===== config.mk =====
export PLATFORM = asap7
export DESIGN_NAME = keypad_bcd_calc_flat
export DESIGN_NICKNAME = d
export VERILOG_FILES = /design/src/rtl/keypad_calc_pkg.sv /design/src/rtl/keypad_bcd_calc_if.sv /design/src/rtl/bcd_digit_addsub.sv /design/src/rtl/keypad_bcd_calc.sv /design/src/flat_wrapper.sv
export SDC_FILE = /design/constraint.sdc
export NUM_CORES = 1
export LEC_CHECK = 0
export BUFFER_PORTS_ARGS = -buffer_cell BUFx2_ASAP7_75t_R
export CAP_MARGIN = 20
export CORE_MARGIN = 1
export CORE_UTILIZATION = 49
export CORNER = BC
export CTS_BUF_LIST = BUFx8_ASAP7_75t_R
export DETAILED_ROUTE_END_ITERATION = 10
export PLACE_DENSITY = 0.74
export SLEW_MARGIN = 5
export SYNTH_ARGS = -nofsm -noshare
export SYNTH_HDL_FRONTEND = slang
export SYNTH_SLANG_ARGS = --single-unit

===== constraint.sdc =====
# times in ps, capacitances in fF
create_clock -name clk -period 710 [get_ports clk]
set_input_delay 142 -clock clk [delete_from_list [all_inputs] [get_ports clk]]
set_output_delay 142 -clock clk [all_outputs]
set_load 1 [all_outputs]

===== src/rtl/keypad_calc_pkg.sv =====
// Shared types and constants for the keypad BCD calculator.
// Key codes, FSM/op encodings and small operand helpers.
package keypad_calc_pkg;

  localparam logic [3:0]  KEY_ADD      = 4'hA;
  localparam logic [3:0]  KEY_SUB      = 4'hB;
  localparam logic [3:0]  KEY_CLR      = 4'hC;
  localparam logic [3:0]  KEY_BS       = 4'hD;
  localparam logic [3:0]  KEY_EQ       = 4'hF;
  localparam logic [15:0] ERR_CODE_DEF = 16'hEEEE;

  typedef enum logic [2:0] {
    ST_ENTRY_A = 3'd0,
    ST_OP_WAIT = 3'd1,
    ST_ENTRY_B = 3'd2,
    ST_CALC    = 3'd3,
    ST_RESULT  = 3'd4,
    ST_ERROR   = 3'd5
  } state_t;

  typedef enum logic [1:0] {
    OP_NONE = 2'd0,
    OP_ADD  = 2'd1,
    OP_SUB  = 2'd2
  } op_t;

  // Number of significant digits, so backspace after a result behaves like typed entry
  function automatic logic [2:0] sig_digits(input logic [15:0] v);
    logic [2:0] n;
    n = 3'd0;
    for (int i = 0; i < 4; i++) begin
      if (v[i*4 +: 4] != 4'h0) begin
        n = 3'(i + 1);
      end else begin
        n = n;
      end
    end
    return n;
  endfunction

  function automatic op_t key_to_op(input logic [3:0] k);
    return (k == KEY_SUB) ? OP_SUB : OP_ADD;
  endfunction

endpackage


===== src/rtl/keypad_bcd_calc_if.sv =====
// Scanner handshake plus display/status bundle for the calculator.
interface keypad_bcd_calc_if;
  logic [3:0]  key_code;
  logic        key_ready;
  logic        key_ack;
  logic [15:0] disp_data;
  logic        busy;
  logic        err;

  modport master (output key_code, key_ready, input key_ack, disp_data, busy, err);
  modport slave  (input key_code, key_ready, output key_ack, disp_data, busy, err);
endinterface


===== src/rtl/bcd_digit_addsub.sv =====
// One BCD digit add/subtract slice; time-multiplexed across the operand digits.
module bcd_digit_addsub (
  input  logic [3:0] a,
  input  logic [3:0] b,
  input  logic       cin,
  input  logic       sub,
  output logic [3:0] s,
  output logic       cout
);

  logic [4:0] sum_s;
  logic [4:0] diff_s;

  // Binary result per digit, then decimal correction on overflow/borrow
  always_comb begin
    sum_s  = {1'b0, a} + {1'b0, b} + {4'b0000, cin};
    diff_s = {1'b0, a} - {1'b0, b} - {4'b0000, cin};
    s      = 4'h0;
    cout   = 1'b0;
    if (sub) begin
      if (diff_s[4]) begin
        s    = diff_s[3:0] - 4'd6;
        cout = 1'b1;
      end else begin
        s    = diff_s[3:0];
        cout = 1'b0;
      end
    end else begin
      if (sum_s > 5'd9) begin
        s    = sum_s[3:0] + 4'd6;
        cout = 1'b1;
      end else begin
        s    = sum_s[3:0];
        cout = 1'b0;
      end
    end
  end

endmodule


===== src/rtl/keypad_bcd_calc.sv =====
// 4-digit BCD add/subtract calculator fed by the keypad scanner handshake.
// Arithmetic runs LSD first, one digit per clock, through a single digit slice.
module keypad_bcd_calc
  import keypad_calc_pkg::*;
#(
  parameter logic [15:0] ERR_CODE = ERR_CODE_DEF,
  parameter int          NDIG     = 4
) (
  input logic               clk,
  input logic               rst_n,
  keypad_bcd_calc_if.slave  bus
);

  state_t      state_r, state_nx;
  state_t      ret_r, ret_nx;
  op_t         op_r, op_nx;
  op_t         pend_op_r, pend_op_nx;
  logic [15:0] a_r, a_nx;
  logic [15:0] b_r, b_nx;
  logic [15:0] res_r, res_nx;
  logic [15:0] disp_r, disp_nx;
  logic [2:0]  cnt_r, cnt_nx;
  logic [2:0]  idx_r, idx_nx;
  logic        carry_r, carry_nx;
  logic        armed_r, armed_nx;
  logic        ack_r, ack_nx;
  logic        busy_r, busy_nx;
  logic        err_r, err_nx;

  logic        accept_s;
  logic        is_digit_s;
  logic        is_op_s;
  logic        full_s;
  logic [3:0]  dig_a_s;
  logic [3:0]  dig_b_s;
  logic [3:0]  dig_s_s;
  logic        dig_cout_s;

  assign accept_s   = bus.key_ready && armed_r && (state_r != ST_CALC);
  assign is_digit_s = (bus.key_code <= 4'd9);
  assign is_op_s    = (bus.key_code == KEY_ADD) || (bus.key_code == KEY_SUB);
  assign full_s     = (cnt_r == 3'(NDIG));
  assign dig_a_s    = a_r[{idx_r[1:0], 2'b00} +: 4];
  assign dig_b_s    = b_r[{idx_r[1:0], 2'b00} +: 4];

  bcd_digit_addsub u_digit (
    .a    (dig_a_s),
    .b    (dig_b_s),
    .cin  (carry_r),
    .sub  (op_r == OP_SUB),
    .s    (dig_s_s),
    .cout (dig_cout_s)
  );

  // Next-state, datapath and registered-output decode
  always_comb begin
    state_nx   = state_r;
    ret_nx     = ret_r;
    op_nx      = op_r;
    pend_op_nx = pend_op_r;
    a_nx       = a_r;
    b_nx       = b_r;
    res_nx     = res_r;
    cnt_nx     = cnt_r;
    idx_nx     = idx_r;
    carry_nx   = carry_r;
    busy_nx    = busy_r;
    err_nx     = err_r;
    ack_nx     = 1'b0;
    disp_nx    = disp_r;

    if (!bus.key_ready) begin
      armed_nx = 1'b1;
    end else if (accept_s) begin
      armed_nx = 1'b0;
    end else begin
      armed_nx = armed_r;
    end

    if (state_r == ST_CALC) begin
      if (!idx_r[2]) begin
        res_nx[{idx_r[1:0], 2'b00} +: 4] = dig_s_s;
        carry_nx = dig_cout_s;
        idx_nx   = idx_r + 3'd1;
      end else begin
        busy_nx = 1'b0;
        if (carry_r) begin
          state_nx = ST_ERROR;
          err_nx   = 1'b1;
        end else begin
          state_nx = ret_r;
          a_nx     = res_r;
          b_nx     = 16'h0000;
          cnt_nx   = sig_digits(res_r);
          op_nx    = (ret_r == ST_OP_WAIT) ? pend_op_r : op_r;
        end
      end
    end else if (accept_s) begin
      ack_nx = 1'b1;
      if (bus.key_code == KEY_CLR) begin
        state_nx   = ST_ENTRY_A;
        ret_nx     = ST_ENTRY_A;
        op_nx      = OP_NONE;
        pend_op_nx = OP_NONE;
        a_nx       = 16'h0000;
        b_nx       = 16'h0000;
        res_nx     = 16'h0000;
        cnt_nx     = 3'd0;
        idx_nx     = 3'd0;
        carry_nx   = 1'b0;
        busy_nx    = 1'b0;
        err_nx     = 1'b0;
      end else begin
        case (state_r)
          ST_ENTRY_A: begin
            if (is_digit_s) begin
              if (!full_s && !((a_r == 16'h0000) && (bus.key_code == 4'h0))) begin
                a_nx   = {a_r[11:0], bus.key_code};
                cnt_nx = cnt_r + 3'd1;
              end else begin
                a_nx = a_r;
              end
            end else if (is_op_s) begin
              op_nx    = key_to_op(bus.key_code);
              state_nx = ST_OP_WAIT;
            end else if (bus.key_code == KEY_BS) begin
              a_nx   = {4'h0, a_r[15:4]};
              cnt_nx = (cnt_r == 3'd0) ? 3'd0 : cnt_r - 3'd1;
            end else begin
              state_nx = state_r;
            end
          end
          ST_OP_WAIT: begin
            if (is_digit_s) begin
              b_nx     = {12'h000, bus.key_code};
              cnt_nx   = 3'd1;
              state_nx = ST_ENTRY_B;
            end else if (is_op_s) begin
              op_nx = key_to_op(bus.key_code);
            end else begin
              state_nx = state_r;
            end
          end
          ST_ENTRY_B: begin
            if (is_digit_s) begin
              if (!full_s && !((b_r == 16'h0000) && (bus.key_code == 4'h0))) begin
                b_nx   = {b_r[11:0], bus.key_code};
                cnt_nx = cnt_r + 3'd1;
              end else begin
                b_nx = b_r;
              end
            end else if (bus.key_code == KEY_BS) begin
              b_nx   = {4'h0, b_r[15:4]};
              cnt_nx = (cnt_r == 3'd0) ? 3'd0 : cnt_r - 3'd1;
            end else if (is_op_s || (bus.key_code == KEY_EQ)) begin
              // A chained operator is held aside until the pending result lands in A
              state_nx   = ST_CALC;
              ret_nx     = is_op_s ? ST_OP_WAIT : ST_RESULT;
              pend_op_nx = is_op_s ? key_to_op(bus.key_code) : pend_op_r;
              busy_nx    = 1'b1;
              idx_nx     = 3'd0;
              carry_nx   = 1'b0;
              res_nx     = 16'h0000;
            end else begin
              state_nx = state_r;
            end
          end
          ST_RESULT: begin
            if (is_digit_s) begin
              a_nx     = {12'h000, bus.key_code};
              cnt_nx   = (bus.key_code == 4'h0) ? 3'd0 : 3'd1;
              state_nx = ST_ENTRY_A;
            end else if (is_op_s) begin
              op_nx    = key_to_op(bus.key_code);
              state_nx = ST_OP_WAIT;
            end else begin
              state_nx = state_r;
            end
          end
          default: begin
            state_nx = state_r;
          end
        endcase
      end
    end else begin
      state_nx = state_r;
    end

    case (state_nx)
      ST_ERROR:   disp_nx = ERR_CODE;
      ST_ENTRY_B: disp_nx = b_nx;
      ST_CALC:    disp_nx = disp_r;
      default:    disp_nx = a_nx;
    endcase
  end

  // State and datapath registers
  always_ff @(posedge clk or negedge rst_n) begin
    if (!rst_n) begin
      state_r   <= ST_ENTRY_A;
      ret_r     <= ST_ENTRY_A;
      op_r      <= OP_NONE;
      pend_op_r <= OP_NONE;
      a_r       <= 16'h0000;
      b_r       <= 16'h0000;
      res_r     <= 16'h0000;
      disp_r    <= 16'h0000;
      cnt_r     <= 3'd0;
      idx_r     <= 3'd0;
      carry_r   <= 1'b0;
      armed_r   <= 1'b1;
      ack_r     <= 1'b0;
      busy_r    <= 1'b0;
      err_r     <= 1'b0;
    end else begin
      state_r   <= state_nx;
      ret_r     <= ret_nx;
      op_r      <= op_nx;
      pend_op_r <= pend_op_nx;
      a_r       <= a_nx;
      b_r       <= b_nx;
      res_r     <= res_nx;
      disp_r    <= disp_nx;
      cnt_r     <= cnt_nx;
      idx_r     <= idx_nx;
      carry_r   <= carry_nx;
      armed_r   <= armed_nx;
      ack_r     <= ack_nx;
      busy_r    <= busy_nx;
      err_r     <= err_nx;
    end
  end

  assign bus.key_ack   = ack_r;
  assign bus.disp_data = disp_r;
  assign bus.busy      = busy_r;
  assign bus.err       = err_r;

endmodule


===== src/flat_wrapper.sv =====
// flat-port wrapper written by rule: the top's interface ports become plain ports
module keypad_bcd_calc_flat import keypad_calc_pkg::*;
#(
  parameter logic [15:0] ERR_CODE = ERR_CODE_DEF,
  parameter int          NDIG     = 4
)
  (clk, rst_n, bus_key_code, bus_key_ready, bus_key_ack, bus_disp_data, bus_busy, bus_err);
  keypad_bcd_calc_if bus_i ();
  input logic clk;
  input logic rst_n;
  input wire logic [$bits(bus_i.key_code)-1:0] bus_key_code;
  input wire logic [$bits(bus_i.key_ready)-1:0] bus_key_ready;
  output wire logic [$bits(bus_i.key_ack)-1:0] bus_key_ack;
  output wire logic [$bits(bus_i.disp_data)-1:0] bus_disp_data;
  output wire logic [$bits(bus_i.busy)-1:0] bus_busy;
  output wire logic [$bits(bus_i.err)-1:0] bus_err;
  assign bus_i.key_code = bus_key_code;
  assign bus_i.key_ready = bus_key_ready;
  assign bus_key_ack = bus_i.key_ack;
  assign bus_disp_data = bus_i.disp_data;
  assign bus_busy = bus_i.busy;
  assign bus_err = bus_i.err;
  keypad_bcd_calc #(.ERR_CODE(ERR_CODE), .NDIG(NDIG)) u_core (.clk(clk), .rst_n(rst_n), .bus(bus_i));
endmodule

Yosys cells after proc, flatten, opt, wreduce, memory -nomap -nowiden

Index checks and enable logic that the tools add are counted.

Add/subtract/negate cells: 10
Magnitude comparators: 2
Equality and inequality tests: 31
Shifts and indexed selects: 4
Multiplexer cells: 124
Bitwise operators: 1
Reductions and logical operators: 39

Operators by type and width:

| kind                                                 | count |
|---|---|
| 2-to-1 mux 16 bit                                    | 27 |
| 2-to-1 mux 3 bit                                     | 41 |
| one-hot mux 16 bit (2 select lines)                  | 2 |
| one-hot mux 16 bit (3 select lines)                  | 1 |
| 2-to-1 mux 2 bit                                     | 17 |
| zero test 16 bit                                     | 2 |
| indexed part select 16 x 5 -> 4 bit                  | 2 |
| 2-to-1 mux 1 bit                                     | 30 |
| one-hot mux 3 bit (4 select lines)                   | 2 |
| equality test 4 bit, second input constant           | 5 |
| AND reduction 6 bit                                  | 3 |
| bitwise mux 16 bit                                   | 1 |
| nonzero test 4 bit                                   | 4 |
| variable shift 4 x 6 -> 16 bit, first input constant | 1 |
| indexed part select 4 x 6 -> 16 bit                  | 1 |
| AND reduction 7 bit                                  | 2 |
| equality test 3 x 2 -> 1 bit, second input constant  | 4 |
| 2-to-1 mux 4 bit                                     | 3 |
| nonzero test 3 bit                                   | 4 |
| != test 5 bit, second input constant                 | 2 |
| nonzero test 2 bit                                   | 5 |
| equality test 3 bit, second input constant           | 3 |
| AND reduction 9 bit                                  | 1 |
| != test 2 x 1 -> 1 bit, second input constant        | 4 |
| 29 further kinds                                     | 44 |

Register bits after elaboration: 85
Input bits: 7
Word-level logic and storage cells: 227

Depth between registers and ports, before layout

Gate-level depths: netlist of run 1.

Word-level depth: 12
Gate-level depth with buffers: 16
Depth with buffers taken out: 14

Cells and area by module

From an unflattened synthesis of run 1, not the netlist that was laid out.

Cell total of the unflattened synthesis: 712
Area total of the unflattened synthesis: 94.522 um^2

By module, submodules not included:

| module           | instances | cells an instance | area an instance (um^2) |
|---|---|---|---|
| keypad_bcd_calc  | 1         | 661               | 88.676 |
| bcd_digit_addsub | 1         | 51                | 5.847 |

Least setup slack after synthesis of run 1

OpenSTA, ideal clock, no wires.

Path type: reg-to-reg
Start: register u_core.idx_r[1]
End: register u_core.res_r[2]
Library setup time: 7.2 ps
Arrival: 394.2 ps
Data required time: 702.8 ps
Path slack: 308.6 ps
Stages on the path, launching flop included: 16
Path buffers: 2
Clock period less this slack: 401.4 ps
Cells stage by stage: DFFASRHQNx1 > BUFx2 > BUFx2 > NAND2x1 > OA211x2 > AO21x1 > FAx1 > INVx1 > MAJx2 > MAJx2 > FAx1 > NAND2x1 > AND2x2 > OA222x2 > AO211x2 > OAI22x1

Cells in the longest elaborated chain, start to end: 10
Elaborated cells on any way between the ends: 18
Those cells by class: 7 x add/sub; 1 x order compare; 4 x shift; 6 x mux

Ends and longest elaborated chain:

| element                                                                  | RTL line                                       | source |
|---|---|---|
| start: declaration                                                       | keypad_bcd_calc.sv:23                          | `logic [2:0] idx_r, idx_nx;` |
| start signal: assignment                                                 | keypad_bcd_calc.sv:225                         | `idx_r <= idx_nx;` |
| indexed part select 16 x 5 -> 4 bit (on tied branches)                   | keypad_bcd_calc.sv:43, keypad_bcd_calc.sv:44   |  |
| adder 4 x 4 -> 5 bit / subtractor 4 x 4 -> 5 bit (equally long branches) | bcd_digit_addsub.sv:16, bcd_digit_addsub.sv:17 |  |
| adder 5 x 1 -> 5 bit / subtractor 5 x 1 -> 5 bit (equally long branches) | bcd_digit_addsub.sv:16, bcd_digit_addsub.sv:17 |  |
| adder 4 x 3 -> 4 bit, or another cell as far along                       | bcd_digit_addsub.sv:30                         | `s = sum_s[3:0] + 4'd6;` |
| 2-to-1 mux 4 bit (on tied branches)                                      | bcd_digit_addsub.sv:29, bcd_digit_addsub.sv:21 |  |
| 2-to-1 mux 4 bit                                                         | bcd_digit_addsub.sv:20                         | `if (sub) begin` |
| indexed part select 4 x 6 -> 16 bit                                      | keypad_bcd_calc.sv:82                          | `res_nx[{idx_r[1:0], 2'b00} +: 4] = dig_s_s;` |
| bitwise mux 16 bit *                                                     | keypad_bcd_calc.sv:82                          |  |
| 2-to-1 mux 16 bit *                                                      | keypad_bcd_calc.sv:81                          | `if (!idx_r[2]) begin` |
| 2-to-1 mux 16 bit *                                                      | keypad_bcd_calc.sv:80                          | `if (state_r == ST_CALC) begin` |
| end signal: assignment                                                   | keypad_bcd_calc.sv:222                         | `res_r <= res_nx;` |
| end: declaration                                                         | keypad_bcd_calc.sv:20                          | `logic [15:0] res_r, res_nx;` |

Mark *: on every way between the ends. The rest lies on a longest branch, timed or not. The select of a mux whose other input is x is not followed.
A chain may end at the register's enable or synchronous reset.

Worst setup path in the final report of run 1

Ends and elaborated chain as after synthesis.

==> results of run 1 <==
-- synth_stat cells, drive strengths merged (2+ instances only) --
library cell and instances:
OA21 24, AO22 2, AO221 11, OR2 14, NOR2 20, AOI21 17
AND5 3, FA 6, OR4 5, AO21 38, NAND2 34, XNOR2 5
OAI21 18, XOR2 3, AND3 20, AO211 4, OA222 12, DFFASRHQN 84
OAI22 15, AOI211 2, INV 104, MAJ 2, AO222 9, AO32 17
OR3 14, OA22 34, OA31 2, OA211 20, BUF 35, AND2 20
AND4 13
-- per-stage QoR --
step	utilization	instances	hold WS [ps]
2_1_floorplan	-	696	36.63
3_3_place_gp	0.5294	783	37.83
3_5_place_dp	0.5294	783	38.50
4_1_cts	0.5436	799	38.69
5_1_grt	0.5436	799	40.06
6_report	0.5436	799	38.51
-- power groups by stage --
| stage | clock, mW | sequential (mW) | combinational, mW |
|---|---|---|---|
| 6_report | 0.136 | 0.290 | 0.532 |
| 5_1_grt | 0.143 | 0.292 | 0.551 |
| 4_1_cts | 0.137 | 0.288 | 0.527 |
| 3_5_place_dp | 0 | 0.290 | 0.526 |
| 3_3_place_gp | 0 | 0.290 | 0.519 |
| 2_1_floorplan | 0 | 0.255 | 0.498 |
-- area by class of cell --
cell class | instances | area, µm²
clock buffer | 9 | 1.575
clock inverter | 7 | 0.8456
fill | 881 | 77.61
inverter | 104 | 4.622
multi-input combinational | 389 | 45.18
sequential | 84 | 31.84
tap | 96 | 2.799
tie | 84 | 3.674
timing repair buffer | 26 | 1.910
-- worst reg2reg max path: cells and delay by family (launching register included) --
| kind | cells | stage delay [ps] |
|---|---|---|
| adder cells (fa/ha/maj) | 3 | 111 |
| buffers and inverters | 1 | 59 |
| AND/OR/NAND/NOR | 3 | 58 |
| flip-flops | 1 | 110 |
| AO/OA/AOI/OAI | 5 | 115 |
-- routing by layer --
metal | share of wire | track usage | routed length (µm) | vias to the layer above
M7 | 0 | 0 | 0 | -
M6 | 0 | 0 | 0 | 0
M5 | 0.026 | 0.02370 | 52 | 0
M4 | 0.13 | 0.02950 | 271 | 75
M3 | 0.50 | 0.2172 | 1011 | 640
M2 | 0.34 | 0.2510 | 682 | 3705
M1 | - | - | - | 2291
-- how the worst max path moves through the flow --
stage,depth (start not counted),startpoint,endpoint,slack (ps)
2_1_floorplan,15,u_core.idx_r[1],u_core.res_r[2],309
4_1_cts,12,u_core.idx_r[1],u_core.res_r[2],258
6_report,12,u_core.idx_r[1],u_core.res_r[2],249
3_5_place_dp,12,u_core.idx_r[1],u_core.res_r[6],257
3_3_place_gp,12,u_core.idx_r[1],u_core.res_r[2],275
5_1_grt,12,u_core.idx_r[1],u_core.res_r[2],241
-- flip-flops by register name, indices dropped and copies added, names as in the netlist --
register / flops
u_core.armed_r: 1
u_core.res_r: 16
u_core.bus.key_ack: 1
u_core.bus.busy: 1
u_core.carry_r: 1
u_core.b_r: 16
u_core.idx_r: 3
u_core.cnt_r: 3
u_core.a_r: 16
u_core.bus.err: 1
u_core.bus.disp_data: 16
u_core.ret_r: 2
u_core.op_r: 2
u_core.pend_op_r: 2
u_core.state_r: 3
-- cells in the final DEF (no fill, tap or decap), drive strengths merged, types with 20 or more instances in the layout --
cell type  Yosys  routed
AND2          20      20
AND3          20      20
AO21          38      38
BUF           35      35
DFFASRHQN     84      84
INV          104     110
NAND2         34      34
NOR2          20      20
OA21          24      24
OA211         20      20
OA22          34      34
TIEHI          1      84
-- cell families (layout without fill, tap and decap cells) --
logic type | after synthesis | in the layout | synth area share
AND/OR/NAND/NOR | 145 | 145 | 0.1566
XOR/XNOR | 8 | 8 | 0.01532
AO/OA/AOI/OAI | 228 | 228 | 0.3439
adder cells (fa/ha/maj) | 8 | 8 | 0.01756
flip-flops | 84 | 84 | 0.3759
other | 1 | 84 | 0.0005164
buffers and inverters | 139 | 146 | 0.09019
==> results.txt, run 1 <==
----------------------------------------------------
[Outcome]
  Status ... finished, final reports clean

[Placement]
  Post-detailed-placement cell area ... 90.03 µm²
  Dpl hpwl ... 1.534 mm
  Gp weighted congestion ... 0.6232
  Buffers on Ports ... 25
  Placement Setup Slack ... 257.4 ps

[Setup path]
  CP max stage cell ... DFFASRHQNx1_ASAP7_75t_R
  Source of the worst register-to-register timing path ... u_core.idx_r[1]
  Data required time at the worst endpoint ... 746 ps
  Startpoint-to-endpoint class of the critical path ... reg -> reg
  Number of cells traversed by the worst register-to-register path ... 12
  Sort of element at the end of the critical path ... flop
  CP peak stage delay ... 110 ps
  FF-to-FF setup slack ... 249 ps
  Highest net fanout along the worst path ... 31
  Startpoint type of the worst setup path ... flop
  Crit Reg-Reg Endpoint ... u_core.res_r[2]
  Critical path's top delay family ... compound AO/OA/AOI/OAI gates
  Number of buffers and inverters on the critical path ... 1
  List of cells traversed by the critical path ... INVx2 > NAND2x1 > OA211x2 > AO21x1 > MAJx2 > MAJx2 > FAx1 > NAND2x1 > AND2x2 > OA222x2 > AO211x2 > OAI22x1
  Data arrival time of the worst path ... 496 ps

[Timing]
  Final setup violating endpoints ... 0
  Final hold viol count ... 0
  Slew margin rel. ... 0.4268
  Period utilization ... 0.6486
  Final Worst Setup Slack ... 249.5 ps
  Setup TNS ... 0 ps
  Clock tree skew after final layout ... 4.468 ps
  Maximum operating frequency ... 2.172 GHz
  Setup repair after global routing missed its margin ... no
  Tightest Pin Transition ... 183.4 ps
  Final number of max-transition violations ... 0
  Final period demand of the worst path ... 460.5 ps

[Floorplanning]
  Total core area ... 170.1 µm²
  Die Y ... 15.15 µm
  Initial standard-cell utilization of the core ... 0.4981
  Number of I/O pins ... 26
  Site Rows ... 48
  Chip Width ... 15.15 µm
  Overall die area ... 229.5 µm²

[Route]
  Avg WL per Cell ... 2.526 µm
  Antenna viol nets, final ... 0
  Drt via density ... 8.399
  First-pass iteration count of the detailed router ... 4
  Vias post-DR ... 6711
  Violation count after the first detailed-routing iteration ... 238
  Overall routed net length ... 2.018 mm
  Post-detailed-route DRC marker count ... 0

[Power]
  Register share of total power ... 0.303
  Logic pwr share ... 0.555
  Switching power ... 420.0 µW
  Highest ir drop seen on vdd ... 2.082 mV
  P_int ... 537.7 µW
  Power per cell area ... 10360 nW/µm²
  Switching fraction of total power ... 0.4385
  Leakage power figure ... 46.26 nW
  Final Total Pwr ... 957.8 µW
  Fraction of power consumed by the clock network ... 0.142

[Yosys]
  Library cell occupying the most area in the post-synthesis netlist ... DFFASRHQNx1_ASAP7_75t_R
  Cell variety after synth ... 47
  Sequential-to-total area share from yosys stat ... 0.3759
  Asr flop ratio synth ... 1.000
  Top cells by area in the synthesized netlist ... DFFASRHQNx1_ASAP7_75t_R (38%), OA22x2_ASAP7_75t_R (5.9%), INVx1_ASAP7_75t_R (5.2%)
  Synth Flop Type ... DFFASRHQNx1_ASAP7_75t_R
  Cell Area, Synth ... 84.71 µm²
  Average size of a mapped cell ... 0.1382 µm²
  Flop and latch count out of synthesis ... 84
  Count of warnings emitted by yosys ... 1
  Share of the synthesized area in the top cell type ... 0.3759
  Gate count after technology mapping ... 613

[Cells and area]
  Share of final-layout standard cells stronger than drive strength 1 ... 0.2802
  Post-synthesis to final-layout area growth ... 9.139%
  Antenna fix cells ... 0
  Post-layout net count ... 711
  Finished layout cell area ... 92.45 µm²

[Clocking]
  Hold bufs inserted after CTS ... 0
  CTS tree ... built
  Library cell used as clock root buffer ... BUFx8_ASAP7_75t_R
  Clock-pin slew of the registers on the worst-case setup and hold paths ... 14 ps
  CTS H-tree depth ... 3
  Post-CTS setup-driven buffer insertion count ... 0
  Clock net sink count ... 84
  Clock latency at the later pin of the worst-skew pair ... 44 ps
  Post-cts repair resize count ... 0
  Longest Clk Path Bufs ... 2
  Total CTS buffers ... 9

[Job]
  # Max-Cap Violations ... 0

[Worst hold path]
  End point of the most critical hold path ... u_core.bus.disp_data[14]
  Hold Path Class ... reg -> reg
  Worst hold start ... u_core.bus.disp_data[14]
  Number of instances on the worst hold path ... 1

[GRT]
  Global-route congestion overflow total ... 0
  Pin count of the biggest net entering global routing ... 48
  Total routing resource utilization after global routing ... 0.1069
  Number of global-route vias before repair ... 5740
  Wire length of the first global-routing pass ... 3.085 mm

----------------------------------------------------
Note: power is estimated with default switching activity, not from simulation.
==> run 2: changes to the inputs <==
Settings changed: ABC_AREA set to 1.
Clock period 710 ps to 465 ps, I/O delays scaled along.
==> run 2 against run 1 <==
Compared with the run above:
- register-to-register slack worse by 170 ps
- total power increased by 100%
- critical path depth increased by 1
- first-iteration DRC count fell by 15%
- worst setup slack worse by 170 ps
- synthesized area grew 21%
- die area increased by 18%
- critical endpoint is now u_core.res_r[11]
- largest cell class unchanged
- largest power group unchanged
==> results.txt, run 2 <==
----------------------------------------------------
[Outcome]
  Status ... finished, final reports clean

[Clocking]
  Longest Clk Path Bufs ... 2
  Hold bufs inserted after CTS ... 0
  Clock latency at the later pin of the worst-skew pair ... 43 ps
  Total CTS buffers ... 9
  Library cell used as clock root buffer ... BUFx8_ASAP7_75t_R
  CTS tree ... built
  Clock-pin slew of the registers on the worst-case setup and hold paths ... 14 ps
  Post-CTS setup-driven buffer insertion count ... 0
  CTS H-tree depth ... 3
  Post-cts repair resize count ... 0
  Clock net sink count ... 84

[Setup path]
  Data required time at the worst endpoint ... 492 ps
  Highest net fanout along the worst path ... 11
  Data arrival time of the worst path ... 416 ps
  Startpoint-to-endpoint class of the critical path ... reg -> reg
  List of cells traversed by the critical path ... AND2x2 > AO22x1 > AO221x1 > FAx1 > FAx1 > INVx1 > FAx1 > NOR2x1 > NOR2x1 > AND2x2 > NOR2x1 > NOR2x1 > OAI21x1
  Dominant cell type by count on the critical path ... NOR2x1_ASAP7_75t_R
  Critical path's top delay family ... adder cells
  Sort of element at the end of the critical path ... flop
  Startpoint type of the worst setup path ... flop
  CP max stage cell ... FAx1_ASAP7_75t_R
  CP peak stage delay ... 63 ps
  Number of buffers and inverters on the critical path ... 1

[Timing]
  Period utilization ... 0.8362
  Final hold viol count ... 0
  Tightest Pin Transition ... 199.8 ps
  Final period demand of the worst path ... 388.8 ps
  Setup TNS ... 0 ps
  Setup repair after global routing missed its margin ... no
  Final Worst Setup Slack ... 76.18 ps
  Final setup violating endpoints ... 0
  Final number of max-transition violations ... 0
  Slew margin rel. ... 0.3755
  Maximum operating frequency ... 2.572 GHz
  Clock tree skew after final layout ... 3.792 ps

[Route]
  Routed length on M4 ... 294 µm
  Overall routed net length ... 2.341 mm
  Violation count after the first detailed-routing iteration ... 202
  Post-detailed-route DRC marker count ... 0
  Antenna viol nets, final ... 0
  Vias post-DR ... 7737
  Avg WL per Cell ... 2.257 µm
  Drt via density ... 7.461
  Highest routing layer actually used ... M5
  M2 WL ... 833 µm
  First-pass iteration count of the detailed router ... 4
  Detail Route M3 WL ... 1.154 mm

[Power]
  Leakage power figure ... 57.33 nW
  Power per cell area ... 17440 nW/µm²
  Final Total Pwr ... 1.923 mW
  Highest ir drop seen on vdd ... 4.031 mV

[Cells and area]
  Fill count ... 1139
  Share of final-layout standard cells stronger than drive strength 1 ... 0.1439
  Most common cell after layout, fill and taps aside ... INVx1_ASAP7_75t_R
  Post-route non-filler standard cell count ... 1037
  Finished layout cell area ... 110.2 µm²
  Antenna fix cells ... 0
  Post-layout net count ... 940
  Post-synthesis to final-layout area growth ... 7.785%
  Commonest non-fill, non-tap cells in the layout ... INVx1_ASAP7_75t_R (134), NAND2x1_ASAP7_75t_R (106), OAI21x1_ASAP7_75t_R (98)

[Yosys]
  Top cell types by occurrence after synthesis ... INVx1_ASAP7_75t_R (134), NAND2x1_ASAP7_75t_R (106), OAI21x1_ASAP7_75t_R (98)
  Library cell occupying the most area in the post-synthesis netlist ... DFFASRHQNx1_ASAP7_75t_R
  Count of warnings emitted by yosys ... 1
  Sequential-to-total area share from yosys stat ... 0.3114
  Top-count cell post-synth ... INVx1_ASAP7_75t_R
  Synth Flop Type ... DFFASRHQNx1_ASAP7_75t_R
  Top cells by area in the synthesized netlist ... DFFASRHQNx1_ASAP7_75t_R (31%), OAI21x1_ASAP7_75t_R (11%), NAND2x1_ASAP7_75t_R (9.1%)
  Share of the synthesized area in the top cell type ... 0.3114
  Cell Area, Synth ... 102.3 µm²
  Gate count after technology mapping ... 840
  Average size of a mapped cell ... 0.1217 µm²
  Cell variety after synth ... 41
  Flop and latch count out of synthesis ... 84
  Asr flop ratio synth ... 1.000

[Placement]
  Gp weighted congestion ... 0.6006
  Placed instance count ... 1022
  Buffers on Ports ... 25
  Post-detailed-placement cell area ... 108.2 µm²
  Placement Setup Slack ... 79.51 ps
  Dpl hpwl ... 1.827 mm

[Floorplanning]
  Die Y ... 16.45 µm
  Initial standard-cell utilization of the core ... 0.4957
  Total core area ... 206.3 µm²
  Number of I/O pins ... 26
  Site Rows ... 53
  Overall die area ... 270.5 µm²
  Chip Width ... 16.45 µm

[GRT]
  Pin count of the biggest net entering global routing ... 66
  Wire length of the first global-routing pass ... 3.650 mm
  Number of global-route vias before repair ... 6868
  Total routing resource utilization after global routing ... 0.1082
  Global-route congestion overflow total ... 0

[Worst hold path]
  Hold Path Class ... reg -> reg

[Job]
  # Max-Cap Violations ... 0

----------------------------------------------------
run 2: changes by cell type in the layout (fill, tap and decap cells not counted), sizes merged, moves of 18 or more:
cell,delta
AOI22,+20
AOI21,+44
NAND2,+76
OA211,-18
NOR2,+55
OA22,-34
INV,+36
AO21,+26
OAI21,+80
run 2: report_power, final:
group	internal, mW	switching (mW)	leakage [nW]
Sequential	0.363	0.107	8.91
Clock	0.0949	0.106	1.73
Combinational	0.451	0.801	46.7
run 2: final timing paths:
kind	from	to	slack [ps]	cells past startpoint
worst min-delay path	u_core.carry_r	u_core.carry_r	44	1
worst max register to register	u_core.idx_r[0]	u_core.res_r[11]	76	13
worst min register to register	u_core.carry_r	u_core.carry_r	44	1
min in group asynchronous	rst_n	u_core.cnt_r[1]	58	1
worst max-delay path	u_core.idx_r[0]	u_core.res_r[11]	76	13
max in group asynchronous	rst_n	u_core.a_r[10]	295	2
run 2: stage by stage:
step	utilization	hold WS, ps
after global routing	0.5342	46.34
after detailed placement	0.5242	44.19
final	0.5342	44.37
after global placement	0.5242	45.05
after floorplan	-	39.69
after CTS	0.5342	44.43
run 2: cells by family after synthesis:
| group | synth area share |
|---|---|
| xor gates and xnor gates | 0.006273 |
| AOI/OAI and AO/OA | 0.3258 |
| other | 0.0004277 |
| adders and majority gates | 0.01454 |
| DFF | 0.3114 |
| and+or+nand+nor | 0.2428 |
| buffers and inverters | 0.09880 |
run 2: metal layers:
metal | global-route usage | up-vias
M7 | 0 | -
M6 | 0 | 0
M5 | 0.02472 | 0
M4 | 0.02796 | 45
M3 | 0.2165 | 595
M2 | 0.2597 | 4261
M1 | - | 2836
run 2: layout make-up:
| type | instances | area, µm² | share of cell area |
|---|---|---|---|
| multi-input cells | 570 | 60.27 | 0.5468 |
| clock buffers | 9 | 1.575 | 0.01429 |
| inverters | 140 | 6.313 | 0.05728 |
| tie cells | 84 | 3.674 | 0.03333 |
| clock inverters | 6 | 0.4957 | 0.004497 |
| well taps | 106 | 3.091 | 0.02804 |
| repair buffers | 38 | 2.960 | 0.02685 |
| flip-flops and latches | 84 | 31.84 | 0.2889 |
==> run 3: changes to the inputs <==
Settings changed: PLACE_DENSITY 0.74 to 0.76.
Clock period 465 ps to 340 ps, I/O delays scaled along.
==> run 3 against run 2 <==
Compared with the run above:
- the flow now finishes with violations (negative setup slack)
- worst setup slack got worse by 79 ps
- first-iteration DRC count fell by 25%
- die area stayed put
- critical path depth grew 3
- critical path type unchanged
- largest cell class unchanged
==> results.txt, run 3 (same netlist as run 2, synthesis figures left out) <==
----------------------------------------------------
[Timing]
  Worst hold slack after final layout ... 37.57 ps
  Setup repair after global routing missed its margin ... yes
  Final period demand of the worst path ... 343.1 ps
  Final hold viol count ... 0
  Clock tree skew after final layout ... 3.871 ps
  Setup TNS ... -10.43 ps
  Slew margin rel. ... 0.4160
  Tightest Pin Transition ... 186.9 ps
  Final number of max-transition violations ... 0
  Final setup violating endpoints ... 4
  Final Worst Setup Slack ... -3.083 ps
  Period utilization ... 1.009
  Maximum operating frequency ... 2.915 GHz

[Clocking]
  Longest Clk Path Bufs ... 2
  Total CTS buffers ... 9
  CTS H-tree depth ... 3
  CTS tree ... built
  Clock latency at the later pin of the worst-skew pair ... 43 ps
  Hold bufs inserted after CTS ... 0
  Clock net sink count ... 84
  Clock-pin slew of the registers on the worst-case setup and hold paths ... 14 ps
  Library cell used as clock root buffer ... BUFx8_ASAP7_75t_R

[Power]
  Power per cell area ... 24330 nW/µm²
  Register share of total power ... 0.222
  Switching power ... 1.420 mW
  Final Total Pwr ... 2.792 mW
  Fraction of power consumed by the clock network ... 0.098
  Highest ir drop seen on vdd ... 6.312 mV
  Leakage power figure ... 62.43 nW
  P_int ... 1.371 mW
  Logic pwr share ... 0.680
  Switching fraction of total power ... 0.5088

[Placement]
  Dpl hpwl ... 1.840 mm
  Placement Setup Slack ... -7.453 ps
  Gp weighted congestion ... 0.5999
  Buffers on Ports ... 25
  Placed instance count ... 1063

[GRT]
  Total routing resource utilization after global routing ... 0.1078
  Pin count of the biggest net entering global routing ... 85
  Global-route congestion overflow total ... 0
  Wire length of the first global-routing pass ... 3.650 mm
  Number of global-route vias before repair ... 7028

[Job]
  # Max-Cap Violations ... 0

[Floorplanning]
  Chip Width ... 16.45 µm
  Number of I/O pins ... 26
  Site Rows ... 53
  Overall die area ... 270.5 µm²
  Total core area ... 206.3 µm²
  Die Y ... 16.45 µm
  Initial standard-cell utilization of the core ... 0.4957

[Outcome]
  Status ... complete, but fails checks
  Violations in the final reports ... negative setup slack

[Route]
  Overall routed net length ... 2.320 mm
  Antenna viol nets, final ... 0
  M2 WL ... 812 µm
  Highest routing layer actually used ... M6
  First-pass iteration count of the detailed router ... 4
  Post-detailed-route DRC marker count ... 0
  Violation count after the first detailed-routing iteration ... 151
  Routed length on M4 ... 264 µm
  Detail Route M3 WL ... 1.198 mm
  Avg WL per Cell ... 2.138 µm
  Vias post-DR ... 7760
  Drt via density ... 7.152

[Worst hold path]
  Hold Path Class ... in -> async

[Cells and area]
  Post-layout net count ... 988
  Antenna fix cells ... 0
  Post-synthesis to final-layout area growth ... 12.19%
  Commonest non-fill, non-tap cells in the layout ... INVx1_ASAP7_75t_R (133), NAND2x1_ASAP7_75t_R (106), OAI21x1_ASAP7_75t_R (98)
  Most common cell after layout, fill and taps aside ... INVx1_ASAP7_75t_R
  Share of final-layout standard cells stronger than drive strength 1 ... 0.1890
  Post-route non-filler standard cell count ... 1085

[Setup path]
  Data required time at the worst endpoint ... 368 ps
  List of cells traversed by the critical path ... INVx1 > NOR2x1 > AO22x1 > AO221x1 > BUFx3 > FAx1 > INVx1 > MAJx2 > MAJx2 > FAx1 > BUFx3 > AOI21x1 > OAI21x1 > NAND2x1 > AOI21x1 > OAI21x1
  Highest net fanout along the worst path ... 5
  Startpoint type of the worst setup path ... flop
  Startpoint-to-endpoint class of the critical path ... reg -> reg
  Sort of element at the end of the critical path ... flop
  CP max stage cell ... DFFASRHQNx1_ASAP7_75t_R
  Data arrival time of the worst path ... 371 ps
  CP peak stage delay ... 53 ps

----------------------------------------------------
==> run 3: power by group through the flow <==
stage / logic (mW) / clock network (mW) / registers, mW
global route: 1.98 / 0.287 / 0.627
global placement: 1.81 / 0 / 0.625
finish: 1.90 / 0.275 / 0.620
floorplan: 1.53 / 0 / 0.611
detailed placement: 1.82 / 0 / 0.627
CTS: 1.89 / 0.276 / 0.619
==> run 3: path summary, 6_finish.rpt <==
check | cells past startpoint | to | slack [ps] | startpoint
setup reg to reg | 16 | u_core.res_r[1] | -3 | u_core.idx_r[0]
max in group asynchronous | 2 | u_core.bus.disp_data[6] | 244 | rst_n
hold / removal | 2 | u_core.op_r[1] | 38 | rst_n
hold reg to reg | 1 | u_core.carry_r | 45 | u_core.carry_r
min in group clk | 3 | u_core.armed_r | 45 | bus_key_ready
setup / recovery | 16 | u_core.res_r[1] | -3 | u_core.idx_r[0]
==> run 3: worst max-delay path: cells and delay by family (launching register included) <==
kind            cells  cell delay (ps)
flops               1               53
fa+ha+maj           4               88
buf+inv             4               64
simple gates        2               23
compound gates      6               98
==> run 3: repair_timing <==
item	4_1_cts	5_1_grt
setup endpoints to repair	12	12
resized for setup	2	0
pin swaps	14	4
setup buffers	4	3
==> run 3: through the flow <==
| step | cell area [µm²] | utilization |
|---|---|---|
| after global placement | 111.9 | 0.5425 |
| final | 114.7 | 0.5561 |
| after detailed placement | 111.9 | 0.5425 |
| after global routing | 114.7 | 0.5561 |
| after floorplan | 106.0 | - |
| after CTS | 114.5 | 0.5548 |
==> run 3: layout make-up <==
type	count	area [µm²]
tap	106	3.091
fill	1126	91.59
sequential	84	31.84
timing repair buffer	86	7.392
clock buffer	9	1.575
inverter	140	6.328
tie	84	3.674
multi-input combinational	570	60.35
clock inverter	6	0.4811
==> run 3: layer usage <==
| metal | up-vias | global-route usage |
|---|---|---|
| M7 | - | 0 |
| M6 | 0 | 0 |
| M5 | 2 | 0.02121 |
| M4 | 36 | 0.02693 |
| M3 | 481 | 0.2239 |
| M2 | 4309 | 0.2531 |
| M1 | 2932 | - |
